This design was run with a modified .lib file in place of the original IHP SG13G2 PDK's. Gate delays, capacitances and power were changed (see the excerpt below), so these are not the results of the original IHP SG13G2. The PDK's .lef, .gds and wire RC files are unchanged.

`src/rtl/bram_stream_reader_pkg.sv`:
```
// -----------------------------------------------------------------------------
// bram_stream_reader_pkg
//   Shared definitions for the BRAM stream reader and for every site that
//   instantiates the external RAM it talks to.
//   - state_t    : reader FSM encoding (also exposed on the debug port)
//   - SUM_W      : width used for in-flight + FIFO occupancy arithmetic
//   - rd_lat_of(): RAM read latency implied by the RAM's OUTPUT_REGISTER
//                  setting ("true" -> 2 cycles, anything else -> 1 cycle).
//                  RAM wrappers call the same function so the two sides
//                  can never disagree on latency.
// -----------------------------------------------------------------------------
package bram_stream_reader_pkg;

  typedef enum logic [1:0] {
    ST_IDLE  = 2'd0,
    ST_ISSUE = 2'd1,
    ST_DRAIN = 2'd2
  } state_t;

  // Wide enough for in_flight (<= 2) + FIFO count (<= 3).
  localparam int SUM_W = 4;

  function automatic int rd_lat_of(input string output_register);
    return (output_register == "true") ? 2 : 1;
  endfunction

endpackage

```
`src/rtl/stream_fwft_fifo.sv`:
```
// -----------------------------------------------------------------------------
// stream_fwft_fifo
//   Small first-word-fall-through FIFO. The head word is presented on
//   o_rd_data while o_valid is high; i_rd_en pops it.
//   When the FIFO is empty, a word being written is presented in the same
//   cycle (bypass), so a read result reaches the stream without an extra
//   register stage. If that bypassed word is also popped in the same cycle
//   it is never stored.
// Ports
//   clk, rst   : clock, synchronous active-high reset (clears storage)
//   i_wr_en    : write i_wr_data this cycle (caller guarantees not full)
//   i_wr_data  : write data
//   i_rd_en    : pop the head word (only meaningful while o_valid)
//   o_rd_data  : head word
//   o_valid    : a head word is available
//   o_count    : number of stored words
// -----------------------------------------------------------------------------
module stream_fwft_fifo #(
  parameter int DATA_WIDTH = 8,
  parameter int DEPTH      = 2,
  localparam int CW        = $clog2(DEPTH + 1)
) (
  input  logic                  clk,
  input  logic                  rst,
  input  logic                  i_wr_en,
  input  logic [DATA_WIDTH-1:0] i_wr_data,
  input  logic                  i_rd_en,
  output logic [DATA_WIDTH-1:0] o_rd_data,
  output logic                  o_valid,
  output logic [CW-1:0]         o_count
);

  localparam int PW = (DEPTH > 1) ? $clog2(DEPTH) : 1;
  localparam logic [PW-1:0] LAST_PTR = PW'(DEPTH - 1);

  logic [DATA_WIDTH-1:0] r_mem [DEPTH];
  logic [PW-1:0]         r_wr_ptr;
  logic [PW-1:0]         r_rd_ptr;
  logic [CW-1:0]         r_count;

  logic w_empty;
  logic w_bypass;
  logic w_store;
  logic w_take;

  assign w_empty  = (r_count == '0);
  // Word written into an empty FIFO and popped in the same cycle.
  assign w_bypass = w_empty && i_wr_en && i_rd_en;
  assign w_store  = i_wr_en && !w_bypass;
  assign w_take   = i_rd_en && !w_empty;

  always_ff @(posedge clk) begin
    if (rst) begin
      for (int i = 0; i < DEPTH; i++) begin
        r_mem[i] <= '0;
      end
      r_wr_ptr <= '0;
      r_rd_ptr <= '0;
      r_count  <= '0;
    end else begin
      if (w_store) begin
        r_mem[r_wr_ptr] <= i_wr_data;
        r_wr_ptr        <= (r_wr_ptr == LAST_PTR) ? '0 : r_wr_ptr + PW'(1);
      end
      if (w_take) begin
        r_rd_ptr <= (r_rd_ptr == LAST_PTR) ? '0 : r_rd_ptr + PW'(1);
      end
      case ({w_store, w_take})
        2'b10:   r_count <= r_count + CW'(1);
        2'b01:   r_count <= r_count - CW'(1);
        default: r_count <= r_count;
      endcase
    end
  end

  assign o_valid   = !w_empty || i_wr_en;
  assign o_rd_data = (w_empty && i_wr_en) ? i_wr_data : r_mem[r_rd_ptr];
  assign o_count   = r_count;

endmodule

```
`src/rtl/bram_stream_reader.sv`:
```
// -----------------------------------------------------------------------------
// bram_stream_reader
//   Reads a burst of `length` consecutive words (wrapping at DEPTH-1) from an
//   external single-port RAM and streams them out in address order.
//
//   Stream handshake: a beat transfers on a rising edge where o_valid and
//   o_ready are both high. Once o_valid rises, o_data stays stable and
//   o_valid stays high until the beat transfers; o_valid never depends on
//   o_ready.
//
//   Reads are only issued while in_flight + fifo_count < RD_LAT+1, so every
//   word returning from the RAM has a guaranteed FIFO slot no matter how long
//   the downstream stalls.
// Ports
//   clk, rst     : clock, synchronous active-high reset
//   start        : burst request, sampled only in IDLE
//   base_addr    : first RAM address (sampled with start)
//   length       : words in the burst, 0..DEPTH (sampled with start)
//   busy         : burst in progress
//   done         : one-cycle pulse after the last beat transfers
//                  (or one cycle after a zero-length start)
//   ram_rd_addr  : RAM read address (holds while ram_rd_en is low)
//   ram_rd_en    : RAM read enable
//   ram_rd_data  : RAM read data, valid RD_LAT cycles after ram_rd_en
//   o_data       : stream beat
//   o_valid      : o_data valid
//   o_ready      : downstream ready
//   o_dbg_state  : current FSM state (state_t encoding)
// -----------------------------------------------------------------------------
module bram_stream_reader
  import bram_stream_reader_pkg::*;
#(
  parameter int    DATA_WIDTH      = 8,
  parameter int    DEPTH           = 2,
  parameter string OUTPUT_REGISTER = "false",
  localparam int   AW              = $clog2(DEPTH)
) (
  input  logic                  clk,
  input  logic                  rst,
  input  logic                  start,
  input  logic [AW-1:0]         base_addr,
  input  logic [AW:0]           length,
  output logic                  busy,
  output logic                  done,
  output logic [AW-1:0]         ram_rd_addr,
  output logic                  ram_rd_en,
  input  logic [DATA_WIDTH-1:0] ram_rd_data,
  output logic [DATA_WIDTH-1:0] o_data,
  output logic                  o_valid,
  input  logic                  o_ready,
  output logic [1:0]            o_dbg_state
);

  localparam int RD_LAT     = rd_lat_of(OUTPUT_REGISTER);
  localparam int FIFO_DEPTH = RD_LAT + 1;
  localparam int FCW        = $clog2(FIFO_DEPTH + 1);
  localparam int LW         = AW + 1;
  localparam logic [AW-1:0]    LAST_ADDR = AW'(DEPTH - 1);
  localparam logic [SUM_W-1:0] CREDIT    = SUM_W'(RD_LAT + 1);

  state_t           r_state;
  logic [AW-1:0]    r_issue_addr;
  logic [AW-1:0]    r_hold_addr;
  logic [LW-1:0]    r_issue_left;
  logic [LW-1:0]    r_beats_left;
  logic             r_busy;
  logic             r_done;
  logic [RD_LAT-1:0] r_tag;

  logic                  w_rd_en;
  logic                  w_push;
  logic                  w_pop;
  logic                  w_fifo_valid;
  logic [DATA_WIDTH-1:0] w_fifo_data;
  logic [FCW-1:0]        w_fifo_count;
  logic [SUM_W-1:0]      w_in_flight;
  logic [SUM_W-1:0]      w_outstanding;
  logic [AW-1:0]         w_next_addr;

  // Reads issued but not yet written into the FIFO.
  always_comb begin
    w_in_flight = '0;
    for (int i = 0; i < RD_LAT; i++) begin
      w_in_flight = w_in_flight + SUM_W'(r_tag[i]);
    end
  end

  assign w_outstanding = w_in_flight + SUM_W'(w_fifo_count);
  // Gated by rst so nothing is issued or captured while reset is held.
  assign w_rd_en     = !rst && (r_state == ST_ISSUE) && (w_outstanding < CREDIT);
  assign w_push      = !rst && r_tag[RD_LAT-1];
  assign w_pop       = w_fifo_valid && o_ready;
  assign w_next_addr = (r_issue_addr == LAST_ADDR) ? '0 : r_issue_addr + AW'(1);

  // Tag pipeline: the bit leaving the top marks the cycle ram_rd_data holds
  // a word we asked for. Clearing it on reset drops any read still in the RAM.
  always_ff @(posedge clk) begin
    if (rst) begin
      r_tag <= '0;
    end else begin
      r_tag <= (r_tag << 1) | RD_LAT'(w_rd_en);
    end
  end

  always_ff @(posedge clk) begin
    if (rst) begin
      r_state      <= ST_IDLE;
      r_issue_addr <= '0;
      r_hold_addr  <= '0;
      r_issue_left <= '0;
      r_beats_left <= '0;
      r_busy       <= 1'b0;
      r_done       <= 1'b0;
    end else begin
      r_done <= 1'b0;

      if (w_rd_en) begin
        r_hold_addr  <= r_issue_addr;
        r_issue_addr <= w_next_addr;
        r_issue_left <= r_issue_left - LW'(1);
      end

      if (w_pop && (r_state != ST_IDLE)) begin
        r_beats_left <= r_beats_left - LW'(1);
      end

      case (r_state)
        ST_IDLE: begin
          if (start) begin
            if (length == '0) begin
              r_done <= 1'b1;
            end else begin
              r_state      <= ST_ISSUE;
              r_issue_addr <= base_addr;
              r_issue_left <= length;
              r_beats_left <= length;
              r_busy       <= 1'b1;
            end
          end
        end
        ST_ISSUE: begin
          // The last beat can never transfer while still issuing, since its
          // read is the one that moves us to DRAIN.
          if (w_rd_en && (r_issue_left == LW'(1))) begin
            r_state <= ST_DRAIN;
          end
        end
        ST_DRAIN: begin
          if (w_pop && (r_beats_left == LW'(1))) begin
            r_state <= ST_IDLE;
            r_busy  <= 1'b0;
            r_done  <= 1'b1;
          end
        end
        default: r_state <= ST_IDLE;
      endcase
    end
  end

  stream_fwft_fifo #(
    .DATA_WIDTH (DATA_WIDTH),
    .DEPTH      (FIFO_DEPTH)
  ) u_fifo (
    .clk       (clk),
    .rst       (rst),
    .i_wr_en   (w_push),
    .i_wr_data (ram_rd_data),
    .i_rd_en   (w_pop),
    .o_rd_data (w_fifo_data),
    .o_valid   (w_fifo_valid),
    .o_count   (w_fifo_count)
  );

  assign busy        = r_busy;
  assign done        = r_done;
  assign ram_rd_en   = w_rd_en;
  assign ram_rd_addr = w_rd_en ? r_issue_addr : r_hold_addr;
  assign o_data      = w_fifo_data;
  assign o_valid     = w_fifo_valid;
  assign o_dbg_state = r_state;

endmodule

```
`config.mk`:
```
export PLATFORM = ihp-sg13g2
export DESIGN_NAME = bram_stream_reader
export DESIGN_NICKNAME = d
export VERILOG_FILES = /design/src/rtl/bram_stream_reader_pkg.sv /design/src/rtl/stream_fwft_fifo.sv /design/src/rtl/bram_stream_reader.sv
export SDC_FILE = /design/constraint.sdc
export NUM_CORES = 1
export LEC_CHECK = 0
export BUFFER_PORTS_ARGS = -buffer_cell sg13g2_buf_4
export CORE_MARGIN = 30
export CORE_UTILIZATION = 51
export CTS_CLUSTER_SIZE = 4
export DETAILED_ROUTE_END_ITERATION = 10
export GPL_TIMING_DRIVEN = 0
export LIB_FILES = /design/modified/sg13g2_stdcell_typ_1p20V_25C.lib
export PLACE_DENSITY = 0.86
export SYNTH_ARGS = -nofsm -noshare
export SYNTH_HDL_FRONTEND = slang
export SYNTH_SLANG_ARGS = --single-unit
```
`constraint.sdc`:
```
create_clock -name clk -period 1 [get_ports clk]
set_clock_uncertainty 0.1 [all_clocks]
set_input_delay 0.2 -clock clk [delete_from_list [all_inputs] [get_ports clk]]
set_output_delay 0.2 -clock clk [all_outputs]
set_load 0.05 [all_outputs]
```
`ihp-sg13g2_excerpts/config.mk`:
```
# From ihp-sg13g2/config.mk (excerpt)
# The design's config.mk overrides what is set with ?=.
export DONT_USE_CELLS += \
sg13g2_lgcp_1 \
sg13g2_sighold \
sg13g2_slgcp_1 \
sg13g2_dfrbp_2
export IO_PLACER_V ?= Metal2
export IO_PLACER_H ?= Metal3
export MIN_ROUTING_LAYER    ?= Metal2
export MAX_ROUTING_LAYER    ?= Metal5
```
`ihp-sg13g2_excerpts/tech.lef`:
```
# From ihp-sg13g2/lef/sg13g2_tech.lef (excerpt)
LAYER Metal2
  TYPE ROUTING ;
  DIRECTION VERTICAL ;
  PITCH 0.48 ;
  WIDTH 0.20 ;
END Metal2
LAYER Metal3
  TYPE ROUTING ;
  DIRECTION HORIZONTAL ;
  PITCH 0.42 ;
  WIDTH 0.20 ;
END Metal3
LAYER Metal4
  TYPE ROUTING ;
  DIRECTION VERTICAL ;
  PITCH 0.48 ;
  WIDTH 0.20 ;
END Metal4
LAYER Metal5
  TYPE ROUTING ;
  DIRECTION HORIZONTAL ;
  PITCH 0.42 ;
  WIDTH 0.20 ;
END Metal5
# From ihp-sg13g2/lef/sg13g2_stdcell.lef (excerpt)
SITE CoreSite
  CLASS CORE ;
  SIZE 0.48 BY 3.78 ;
END CoreSite
```
`ihp-sg13g2_excerpts/setRC.tcl`:
```
# From ihp-sg13g2/setRC.tcl (excerpt)
# kohm/um and pF/um, for estimates until the routed wires are extracted.
set_layer_rc -layer Metal2 -resistance 2.53519E-03 -capacitance 1.69121E-04
set_layer_rc -layer Metal3 -resistance 1.54329E-03 -capacitance 1.82832E-04
set_layer_rc -layer Metal4 -resistance 6.31424E-04 -capacitance 1.66454E-04
set_layer_rc -layer Metal5 -resistance 6.84051E-04 -capacitance 8.57431E-05
set_wire_rc -signal -resistance 2.07259E-03 -capacitance 1.73072E-04
set_wire_rc -clock -resistance 2.48603E-03 -capacitance 1.44812E-04
```
`ihp-sg13g2_excerpts/modified/cells.lib`:
```
/* modified .lib: these are not the original PDK's values */
/* Excerpt of the modified library that the flow read. It holds, for a selection of cell families,
   the type with the most total area after synthesis. It also covers part of the worst setup path
   after layout. Some of that path's arcs have their delay table, with only the index points near
   the path's slews and loads. Further tables are examples, with their first few index points only.
   Everything else is left out. */
/* /design/modified/sg13g2_stdcell_typ_1p20V_25C.lib (modified) */
library (sg13g2_stdcell_typ_1p20V_25C) {
  delay_model : table_lookup;
  capacitive_load_unit (1,pf);
  leakage_power_unit : "1pW";
  time_unit : "1ns";
  voltage_unit : "1V";
  input_threshold_pct_fall : 50;
  input_threshold_pct_rise : 50;
  nom_voltage : 1.2;
  output_threshold_pct_fall : 50;
  output_threshold_pct_rise : 50;
  slew_lower_threshold_pct_fall : 20;
  slew_lower_threshold_pct_rise : 20;
  slew_upper_threshold_pct_fall : 80;
  slew_upper_threshold_pct_rise : 80;
  power_lut_template (POWER_7x7ds1) {
    variable_1 : input_transition_time;
    variable_2 : total_output_net_capacitance;
  }
  lu_table_template (TIMING_DELAY_7x7ds1) {
    variable_1 : input_net_transition;
    variable_2 : total_output_net_capacitance;
  }
  power_lut_template (passive_POWER_7x1ds1) {
    variable_1 : input_transition_time;
  }
  cell (sg13g2_a21oi_1) {
    area : 9.072;
    cell_leakage_power : 192.321;
    pin (Y) {
      direction : "output";
      function : "!((A1*A2)+B1)";
    }
    pin (A1) {
      direction : "input";
      capacitance : 0.00334545;
    }
    pin (A2) {
      direction : "input";
      capacitance : 0.00338493;
    }
    pin (B1) {
      direction : "input";
      capacitance : 0.0031949;
    }
  }
  cell (sg13g2_a21oi_2) {
    area : 14.5152;
    pin (Y) {
      direction : "output";
      function : "!((A1*A2)+B1)";
      timing () {
        related_pin : "A1";
        timing_sense : negative_unate;
        timing_type : combinational;
        cell_rise (TIMING_DELAY_7x7ds1) {
          index_1 ("0.0186, 0.0966");
          index_2 ("0.001, 0.0468");
          values ( \
            "0.0328707, 0.13746", \
            "0.0518194, 0.162388" \
          );
        }
      }
    }
    pin (A1) {
      direction : "input";
      capacitance : 0.00645247;
    }
    pin (A2) {
      direction : "input";
      capacitance : 0.00674911;
    }
    pin (B1) {
      direction : "input";
      capacitance : 0.00626052;
    }
  }
  cell (sg13g2_and2_1) {
    area : 9.072;
    cell_leakage_power : 264.211;
    pin (X) {
      direction : "output";
      function : "(A*B)";
      timing () {
        related_pin : "A";
        timing_sense : positive_unate;
        timing_type : combinational;
        cell_rise (TIMING_DELAY_7x7ds1) {
          index_1 ("0.0186, 0.0966");
          index_2 ("0.001, 0.0234");
          values ( \
            "0.0603307, 0.122925", \
            "0.0896234, 0.153103" \
          );
        }
      }
    }
    pin (A) {
      direction : "input";
      capacitance : 0.00335618;
    }
    pin (B) {
      direction : "input";
      capacitance : 0.00334768;
    }
  }
  cell (sg13g2_buf_4) {
    area : 14.5152;
    cell_leakage_power : 597.117;
    pin (X) {
      direction : "output";
      function : "A";
    }
    pin (A) {
      direction : "input";
      capacitance : 0.00381321;
    }
  }
  cell (sg13g2_buf_8) {
    area : 23.5872;
    pin (X) {
      direction : "output";
      function : "A";
      timing () {
        related_pin : "A";
        timing_sense : positive_unate;
        timing_type : combinational;
        cell_fall (TIMING_DELAY_7x7ds1) {
          index_1 ("0.0186, 0.0966");
          index_2 ("0.001, 0.1872");
          values ( \
            "0.0611496, 0.124726", \
            "0.0971921, 0.161942" \
          );
        }
      }
    }
    pin (A) {
      direction : "input";
      capacitance : 0.00882275;
    }
  }
  cell (sg13g2_dfrbpq_1) {
    area : 48.9888;
    cell_leakage_power : 719.828;
    pin (Q) {
      direction : "output";
      function : "IQ";
    }
    pin (CLK) {
      direction : "input";
      capacitance : 0.00293586;
      internal_power () {
        rise_power (passive_POWER_7x1ds1) {
          index_1 ("0.0186, 0.0966");
          values ( \
            "0.0122619, 0.0118332" \
          );
        }
      }
    }
    pin (D) {
      direction : "input";
      capacitance : 0.0015048;
    }
    pin (RESET_B) {
      direction : "input";
      capacitance : 0.00539186;
    }
    ff (IQ,IQN) {
      clear : "RESET_B'";
      clocked_on : "CLK";
      next_state : "D";
    }
  }
  cell (sg13g2_dfrbpq_2) {
    area : 50.8032;
    pin (Q) {
      direction : "output";
      function : "IQ";
      timing () {
        related_pin : "CLK";
        timing_sense : non_unate;
        timing_type : rising_edge;
        cell_rise (TIMING_DELAY_7x7ds1) {
          index_1 ("0.0186, 0.0966, 0.174");
          index_2 ("0.001, 0.0468, 0.078");
          values ( \
            "0.184227, 0.26317, 0.311084", \
            "0.225531, 0.304464, 0.352342", \
            "0.253787, 0.332702, 0.380535" \
          );
        }
      }
    }
    pin (CLK) {
      direction : "input";
      capacitance : 0.0029458;
    }
    pin (D) {
      direction : "input";
      capacitance : 0.00150868;
    }
    pin (RESET_B) {
      direction : "input";
      capacitance : 0.00543856;
    }
    ff (IQ,IQN) {
      clear : "RESET_B'";
      clocked_on : "CLK";
      next_state : "D";
    }
  }
  cell (sg13g2_inv_1) {
    area : 5.4432;
    cell_leakage_power : 97.655;
    pin (Y) {
      direction : "output";
      function : "!(A)";
      timing () {
        related_pin : "A";
        timing_sense : negative_unate;
        timing_type : combinational;
        cell_rise (TIMING_DELAY_7x7ds1) {
          index_1 ("0.0186, 0.0966");
          index_2 ("0.001, 0.0234");
          values ( \
            "0.0133671, 0.055183", \
            "0.0258917, 0.0827964" \
          );
        }
      }
    }
    pin (A) {
      direction : "input";
      capacitance : 0.0030395;
    }
  }
  cell (sg13g2_mux2_1) {
    area : 18.144;
    cell_leakage_power : 364.582;
    pin (X) {
      direction : "output";
      function : "(!S*A0)+(S*A1)";
      timing () {
        related_pin : "A0";
        timing_sense : positive_unate;
        timing_type : combinational;
        cell_rise (TIMING_DELAY_7x7ds1) {
          index_1 ("0.0186, 0.0966, 0.174");
          index_2 ("0.001, 0.0234, 0.039");
          values ( \
            "0.0474351, 0.0898365, 0.116489", \
            "0.068758, 0.111359, 0.138069", \
            "0.083268, 0.126405, 0.153201" \
          );
        }
      }
      internal_power () {
        related_pin : "S";
        rise_power (POWER_7x7ds1) {
          index_1 ("0.0186, 0.0966");
          index_2 ("0.001, 0.0234, 0.039");
          values ( \
            "0.00989368, 0.0103085, 0.0103385", \
            "0.00979412, 0.0101879, 0.0102516" \
          );
        }
      }
    }
    pin (A0) {
      direction : "input";
      capacitance : 0.00383716;
    }
    pin (A1) {
      direction : "input";
      capacitance : 0.00398076;
    }
    pin (S) {
      direction : "input";
      capacitance : 0.00696943;
    }
  }
  cell (sg13g2_nand2_1) {
    area : 7.2576;
    cell_leakage_power : 136.493;
    pin (Y) {
      direction : "output";
      function : "!(A*B)";
    }
    pin (A) {
      direction : "input";
      capacitance : 0.00328996;
    }
    pin (B) {
      direction : "input";
      capacitance : 0.00339506;
    }
  }
  cell (sg13g2_nand2_2) {
    area : 10.8864;
    pin (Y) {
      direction : "output";
      function : "!(A*B)";
      timing () {
        related_pin : "A";
        timing_sense : negative_unate;
        timing_type : combinational;
        cell_fall (TIMING_DELAY_7x7ds1) {
          index_1 ("0.0186, 0.0966");
          index_2 ("0.001, 0.0468");
          values ( \
            "0.0172106, 0.0796619", \
            "0.0301718, 0.105329" \
          );
        }
      }
    }
    pin (A) {
      direction : "input";
      capacitance : 0.00637445;
    }
    pin (B) {
      direction : "input";
      capacitance : 0.00651297;
    }
  }
  cell (sg13g2_nor2b_1) {
    area : 9.072;
    cell_leakage_power : 225.346;
    pin (Y) {
      direction : "output";
      function : "!(A+!B_N)";
      internal_power () {
        related_pin : "B_N";
        rise_power (POWER_7x7ds1) {
          index_1 ("0.0186, 0.0966, 0.174");
          index_2 ("0.001, 0.0234");
          values ( \
            "0.00746559, 0.00775177", \
            "0.00729512, 0.00766143", \
            "0.00723805, 0.00757451" \
          );
        }
      }
    }
    pin (A) {
      direction : "input";
      capacitance : 0.00324506;
    }
    pin (B_N) {
      direction : "input";
      capacitance : 0.00251518;
    }
  }
  cell (sg13g2_nor2b_2) {
    area : 12.7008;
    pin (Y) {
      direction : "output";
      function : "!(A+!B_N)";
      timing () {
        related_pin : "B_N";
        timing_sense : positive_unate;
        timing_type : combinational;
        cell_rise (TIMING_DELAY_7x7ds1) {
          index_1 ("0.0186, 0.0966");
          index_2 ("0.001, 0.0468");
          values ( \
            "0.0597035, 0.162626", \
            "0.0886038, 0.191617" \
          );
        }
      }
    }
    pin (A) {
      direction : "input";
      capacitance : 0.00629553;
    }
    pin (B_N) {
      direction : "input";
      capacitance : 0.00297532;
    }
  }
  cell (sg13g2_o21ai_1) {
    area : 9.072;
    cell_leakage_power : 139.304;
    pin (Y) {
      direction : "output";
      function : "!((A1+A2)*B1)";
      timing () {
        related_pin : "A1";
        timing_sense : negative_unate;
        timing_type : combinational;
        cell_rise (TIMING_DELAY_7x7ds1) {
          index_1 ("0.0186, 0.0966");
          index_2 ("0.001, 0.0234");
          values ( \
            "0.0421101, 0.140885", \
            "0.0600694, 0.1613" \
          );
        }
      }
    }
    pin (A1) {
      direction : "input";
      capacitance : 0.00340527;
    }
    pin (A2) {
      direction : "input";
      capacitance : 0.00337401;
    }
    pin (B1) {
      direction : "input";
      capacitance : 0.00324173;
    }
  }
  cell (sg13g2_or2_1) {
    area : 9.072;
    cell_leakage_power : 166.598;
    pin (X) {
      direction : "output";
      function : "(A+B)";
      timing () {
        related_pin : "A";
        timing_sense : positive_unate;
        timing_type : combinational;
        cell_rise (TIMING_DELAY_7x7ds1) {
          index_1 ("0.0186, 0.0966");
          index_2 ("0.001, 0.0234");
          values ( \
            "0.0462207, 0.10032", \
            "0.0766949, 0.131223" \
          );
        }
      }
    }
    pin (A) {
      direction : "input";
      capacitance : 0.00254281;
    }
    pin (B) {
      direction : "input";
      capacitance : 0.00236603;
    }
  }
  cell (sg13g2_tiehi) {
    area : 7.2576;
    cell_leakage_power : 69.6793;
    pin (L_HI) {
      direction : "output";
      function : "1";
    }
  }
  cell (sg13g2_xnor2_1) {
    area : 14.5152;
    cell_leakage_power : 222.034;
    pin (Y) {
      direction : "output";
      function : "!(A^B)";
      timing () {
        related_pin : "A";
        timing_sense : non_unate;
        timing_type : combinational;
        cell_rise (TIMING_DELAY_7x7ds1) {
          index_1 ("0.0186, 0.0966, 0.174");
          index_2 ("0.001, 0.0234");
          values ( \
            "0.041341, 0.141675", \
            "0.0622727, 0.166123", \
            "0.0752759, 0.187239" \
          );
        }
      }
    }
    pin (A) {
      direction : "input";
      capacitance : 0.00742076;
    }
    pin (B) {
      direction : "input";
      capacitance : 0.00671657;
    }
  }
}
```
(results with the modified .lib)
# Use of the excerpt's cells after synthesis
[synth_cell_usage]
columns = ["cell", "count", "area_um2"]
rows = [
  ["dfrbpq_1", 32, 1567.6],
  ["mux2_1", 18, 326.6],
  ["nor2b_1", 30, 272.2],
  ["a21oi_1", 28, 254.0],
  ["nand2_1", 12, 87.1],
  ["o21ai_1", 8, 72.6],
  ["inv_1", 9, 49.0],
  ["buf_4", 2, 29.0],
  ["xnor2_1", 2, 29.0],
  ["and2_1", 3, 27.2],
  ["or2_1", 3, 27.2],
  ["buf_8", 1, 23.6],
  ["tiehi", 1, 7.3],
  ["other types (17)", 46, 431.8],
  ["total", 195, 3204.2],
]

# Worst setup path after layout, arc by arc
# Extracted parasitics: loads include the wires, and delays are computed at the effective capacitance, not at the whole load.
[layout_path_start]
path_kind = "flip-flop to output port"
launch_clk_at_ns = 0.2210
[layout_path_arcs]
columns = ["cell", "pins", "edge_in_out", "input_wire_delay_ns", "input_slew_ns", "fanout", "load_pF", "cell_delay_ns", "t_out_ns"]
rows = [
  ["dfrbpq_2", "CLK->Q", "rise->rise", 0.0000, 0.0427, 2, 0.0114, 0.2148, 0.4358],
  ["nor2b_2", "B_N->Y", "rise->rise", 0.0002, 0.0408, 2, 0.0126, 0.0939, 0.5299],
  ["nand2_2", "A->Y", "rise->fall", 0.0001, 0.0541, 2, 0.0225, 0.0550, 0.5850],
  ["buf_8", "A->X", "fall->fall", 0.0003, 0.0502, 3, 0.0349, 0.0872, 0.6726],
  ["buf_16", "A->X", "fall->fall", 0.0006, 0.0278, 8, 0.0685, 0.0768, 0.7500],
  ["a21oi_2", "A1->Y", "fall->rise", 0.0006, 0.0272, 1, 0.0156, 0.0684, 0.8190],
  ["buf_8", "A->X", "rise->rise", 0.0004, 0.0685, 1, 0.0537, 0.0974, 0.9169],
]
[layout_path_end]
arrival_ns = 0.9178
required_ns = 0.7000
slack_ns = -0.2178

(results with the modified .lib)
==> results.md <==
Run status:
- The run finished, with violations left.
- The final reports fail on setup timing.

Timing:
- For the final routed database, the setup TNS stands at -2.03 ns.
- The final critical path time including I/O delays and setup is 1.22 ns.
- In this run the tightest slew margin relative to its limit is 0.916.
- The minimum hold slack is 0.0400 ns.
- Setup repair after global routing could not meet its margin everywhere.
- The minimum setup slack in the final design is -0.218 ns.
- At the pin with the least slew margin, the transition time is roughly 0.21 ns.
- For this run, the top clock speed supported by timing is 821 MHz.
- The max-fanout violation count is 0.
- The count of endpoints failing hold in the final timing report is 0.
- The final-report max-slew violation count was 0.
- The final cycle utilization of the critical path is 1.22.
- The final setup violation count is 11.

Yosys:
- Synthesis handed over a netlist of between 150 and 200 instances.
- The number of different library cells used by synthesis comes to 30.
- The fraction of post-synthesis cell area in the top cell type by area is 0.489.
- After synthesis, the cell types taking the most area are dfrbpq_1, mux2_1, nor2b_1.
- The leading register cell type out of synthesis is dfrbpq_1.
- The biggest area contributor in the post-synthesis netlist is dfrbpq_1.
- The synthesized-area fraction occupied by ao, oa, aoi and oai cells is 0.110.
- The basic-gate share of the synthesized area counting and, or, nand and nor cells is 0.238.
- Of the total synthesized cell area, the portion taken by XOR and XNOR cells is 0.0136.
- The synthesized area per cell is 16.4 um^2.
- For this run, the number of Yosys warnings is 1.
- Measured against the total synthesized area, the mux share comes to 0.102.
- Synthesis inferred 32 register bits.
- The mapped netlist covers 3200 um^2.
- The sequential area share after synthesis is 0.489.
- The largest family of logic cells by synthesized area is simple AND/OR/NAND/NOR gates.

Critical path:
- The data arrival at the endpoint of the critical path is a little over 0.9 ns.
- The startpoint class of the critical path is a flop.
- Of all nets on the critical path, the largest fanout is 8.
- The maximum single-stage delay on the critical path is about 0.21 ns.
- Among the stages of the critical path, the cell type that occurs most often is buf_8.
- STA classifies the critical path endpoint as an output port.
- The slowest stage of the critical path is the dfrbpq_2 cell.
- The signal on the critical path passes through nor2b_2 > nand2_2 > buf_8 > buf_16 > a21oi_2 > buf_8.
- The setup path with the least slack is of type reg -> out.
- At the worst endpoint, the required time is 0.70 ns.

Route:
- The post-route antenna net violation count is 0.
- The final routed wirelength across all metal layers is about 7000 um.
- Dividing the detail-routed wire length by the instance count gives approximately 24 um.
- The total DRC errors in the routed layout is 0.
- The number of detailed-routing iterations run before antenna repair is 4.
- The post-detailed-route via-to-cell ratio is between 5 and 6.
- The violation count after the first detailed-routing iteration is around 110.
- The total via count in the routed design is roughly 1600.

Floorplan:
- The initial standard-cell utilization of the core is 0.538.
- The die is between 100 and 150 um wide.
- The I/O pin total is 30.
- The die covers around 19000 um^2.
- The flow inserted 0 tap cells.
- The vertical die dimension is ~140 um.
- After floorplanning, the core was divided into 20 placement rows.
- The standard cell core area is around 6000 um^2.

Clock tree:
- The buffer cell driving the clock tree root is buf_4.
- TritonCTS built the clock tree.
- The clock-pin slew reported for the worst setup and hold paths after clock tree synthesis is 0.04 ns.
- In this run, post-CTS hold repair placed 0 buffers.
- The total number of clock tree sinks is 32.
- The maximum buffer depth of the clock tree is 2.
- The number of CTS-inserted buffers is 9.
- The number of levels the H-tree was split into is 3.
- The clock latency on the worst-skew pair is 0.22 ns.

Finish:
- At the end of the flow, the number of nets in the layout was 304.
- The layout overhead on the synthesized area is 45.2%.
- The repair_antennas step left the layout with diodes totalling 0.
- The leading cell type in the layout, fill and taps excluded is buf_4.
- The number of fill cells is 212.
- Once layout is complete, the utilization of the core stands at 0.782.
- The share of cells above drive strength 1 is 0.320.
- With fillers left out, the area of the finished cells amounts to around 4700 um^2.
- The top cell types in the final layout, fill and taps aside, are buf_4, tiehi, nor2b_1, dfrbpq_1, buf_8.

Global routing:
- In the global route stage, overall resource usage came out at 0.0491.
- The number of antenna violations at the first check in global routing is 0.
- The number of global-route vias before repair is around 1600.
- The first-pass GRT wire length is between 10000 and 15000 um.
- The largest net degree at the start of global routing is 9.
- After global routing the overflow that remains totals 0.

Min path:
- The tightest min-delay check is of the in -> reg type.

Placement:
- The number of buffer cells added on primary ports is 29.
- After legalization and detailed placement, the total HPWL measured between 4000 and 5000 um.
- After detailed placement, the total cell area comes to ~4000 um^2.
- The post-placement setup slack is -0.508 ns.
- The placer congestion estimate is 0.488.

Pwr:
- The leakage dissipation is between 0.15 and 0.2 uW.
- The total power per unit cell area is approximately 770 nW/um^2.
- Across the VDD grid, the largest voltage drop is between 6 and 7 mV.

Run:
- The tool flagged a number of max-cap violations equal to 0.
-- final cells by class --
cell class                      instances  area [um^2]  area share
Multi-Input combinational cell        145         1600       0.343
Tie cell                               32          232      0.0499
Buffer                                  8          156      0.0335
Inverter                                9         49.0      0.0105
Timing Repair Buffer                   52          858       0.184
Clock buffer                           16          181      0.0390
Sequential cell                        32         1580       0.339
-- synthesized netlist by cell type, types with 2 or more instances --
cell	number
nor2b_1	30
nand3_1	4
a21oi_1	28
or2_1	3
nor2_1	18
xnor2_1	2
nor3_1	2
nor2_2	2
dfrbpq_1	32
nand2_1	12
and2_1	3
buf_4	2
buf_1	3
nand2b_1	4
o21ai_1	8
nand4_1	2
mux2_1	18
buf_2	2
inv_1	9
-- state kept, by name (all words and copies together), names as in the netlist, named ones only --
name,flops
u_fifo.r_wr_ptr,1
u_fifo.r_rd_ptr,1
r_issue_left,2
o_dbg_state,2
u_fifo.r_mem,16
r_beats_left,2
busy,1
done,1
r_hold_addr,1
r_tag,1
r_issue_addr,1
u_fifo.o_count,2
-- layer usage --
metal / track usage / vias up / wire length [um]
Metal3: 0.0663 / 50 / 2680
Metal2: 0.139 / 750 / 4300
Metal4: 0 / 2 / 198
Metal5: 0 / - / 7
Metal1: - / 843 / -
-- repair_timing --
item | CTS | global route
endpoints found under the setup margin | 27 | 36
setup buffers | 16 | 5
resized for setup | 51 | 26
endpoints found under the hold margin | 0 | 0
pin swaps | 6 | 6
-- cells by family after synthesis --
logic type | count (synthesis)
AO/OA/AOI/OAI | 38
multiplexers | 18
flip-flops | 32
XOR/XNOR | 3
buffers and inverters | 17
AND/OR/NAND/NOR | 86
other | 1
-- per-stage QoR --
stage          cells  total power (uW)
6_report         294              3560
5_1_grt          294              3660
4_1_cts          293              3520
3_5_place_dp     261              2430
3_3_place_gp     255              2410
2_1_floorplan    226              2260
-- power breakdown --
| part | internal (uW) | switching [uW] | total, uW |
|---|---|---|---|
| clock network | 664 | 333 | 998 |
| logic | 325 | 230 | 554 |
| registers | 1990 | 20.1 | 2010 |
| total | 2980 | 583 | 3560 |
-- worst paths after layout --
path                                                      from                          endpoint  slack (ns)  cells after the start
worst max register to register  u_fifo.o_count[1]$_SDFFE_PP0P_        r_issue_left[0]$_SDFF_PP0_        0.01                      9
worst min-delay path                            ram_rd_data[0]  u_fifo.r_mem[1][0]$_SDFFCE_PN0P_        0.04                      2
worst max-delay path                          r_tag$_SDFF_PP0_                         o_data[7]       -0.22                      6
worst min register to register      r_beats_left[0]$_SDFF_PP0_        r_beats_left[0]$_SDFF_PP0_        0.20                      2
-- critical path, delay by kind of cell, from the launching register on --
| kind | cells | cell delay (ns) |
|---|---|---|
| compound gates | 1 | 0.07 |
| buf+inv | 3 | 0.27 |
| flops | 1 | 0.21 |
| simple gates | 2 | 0.14 |
Power figures use the tool's default switching activity.
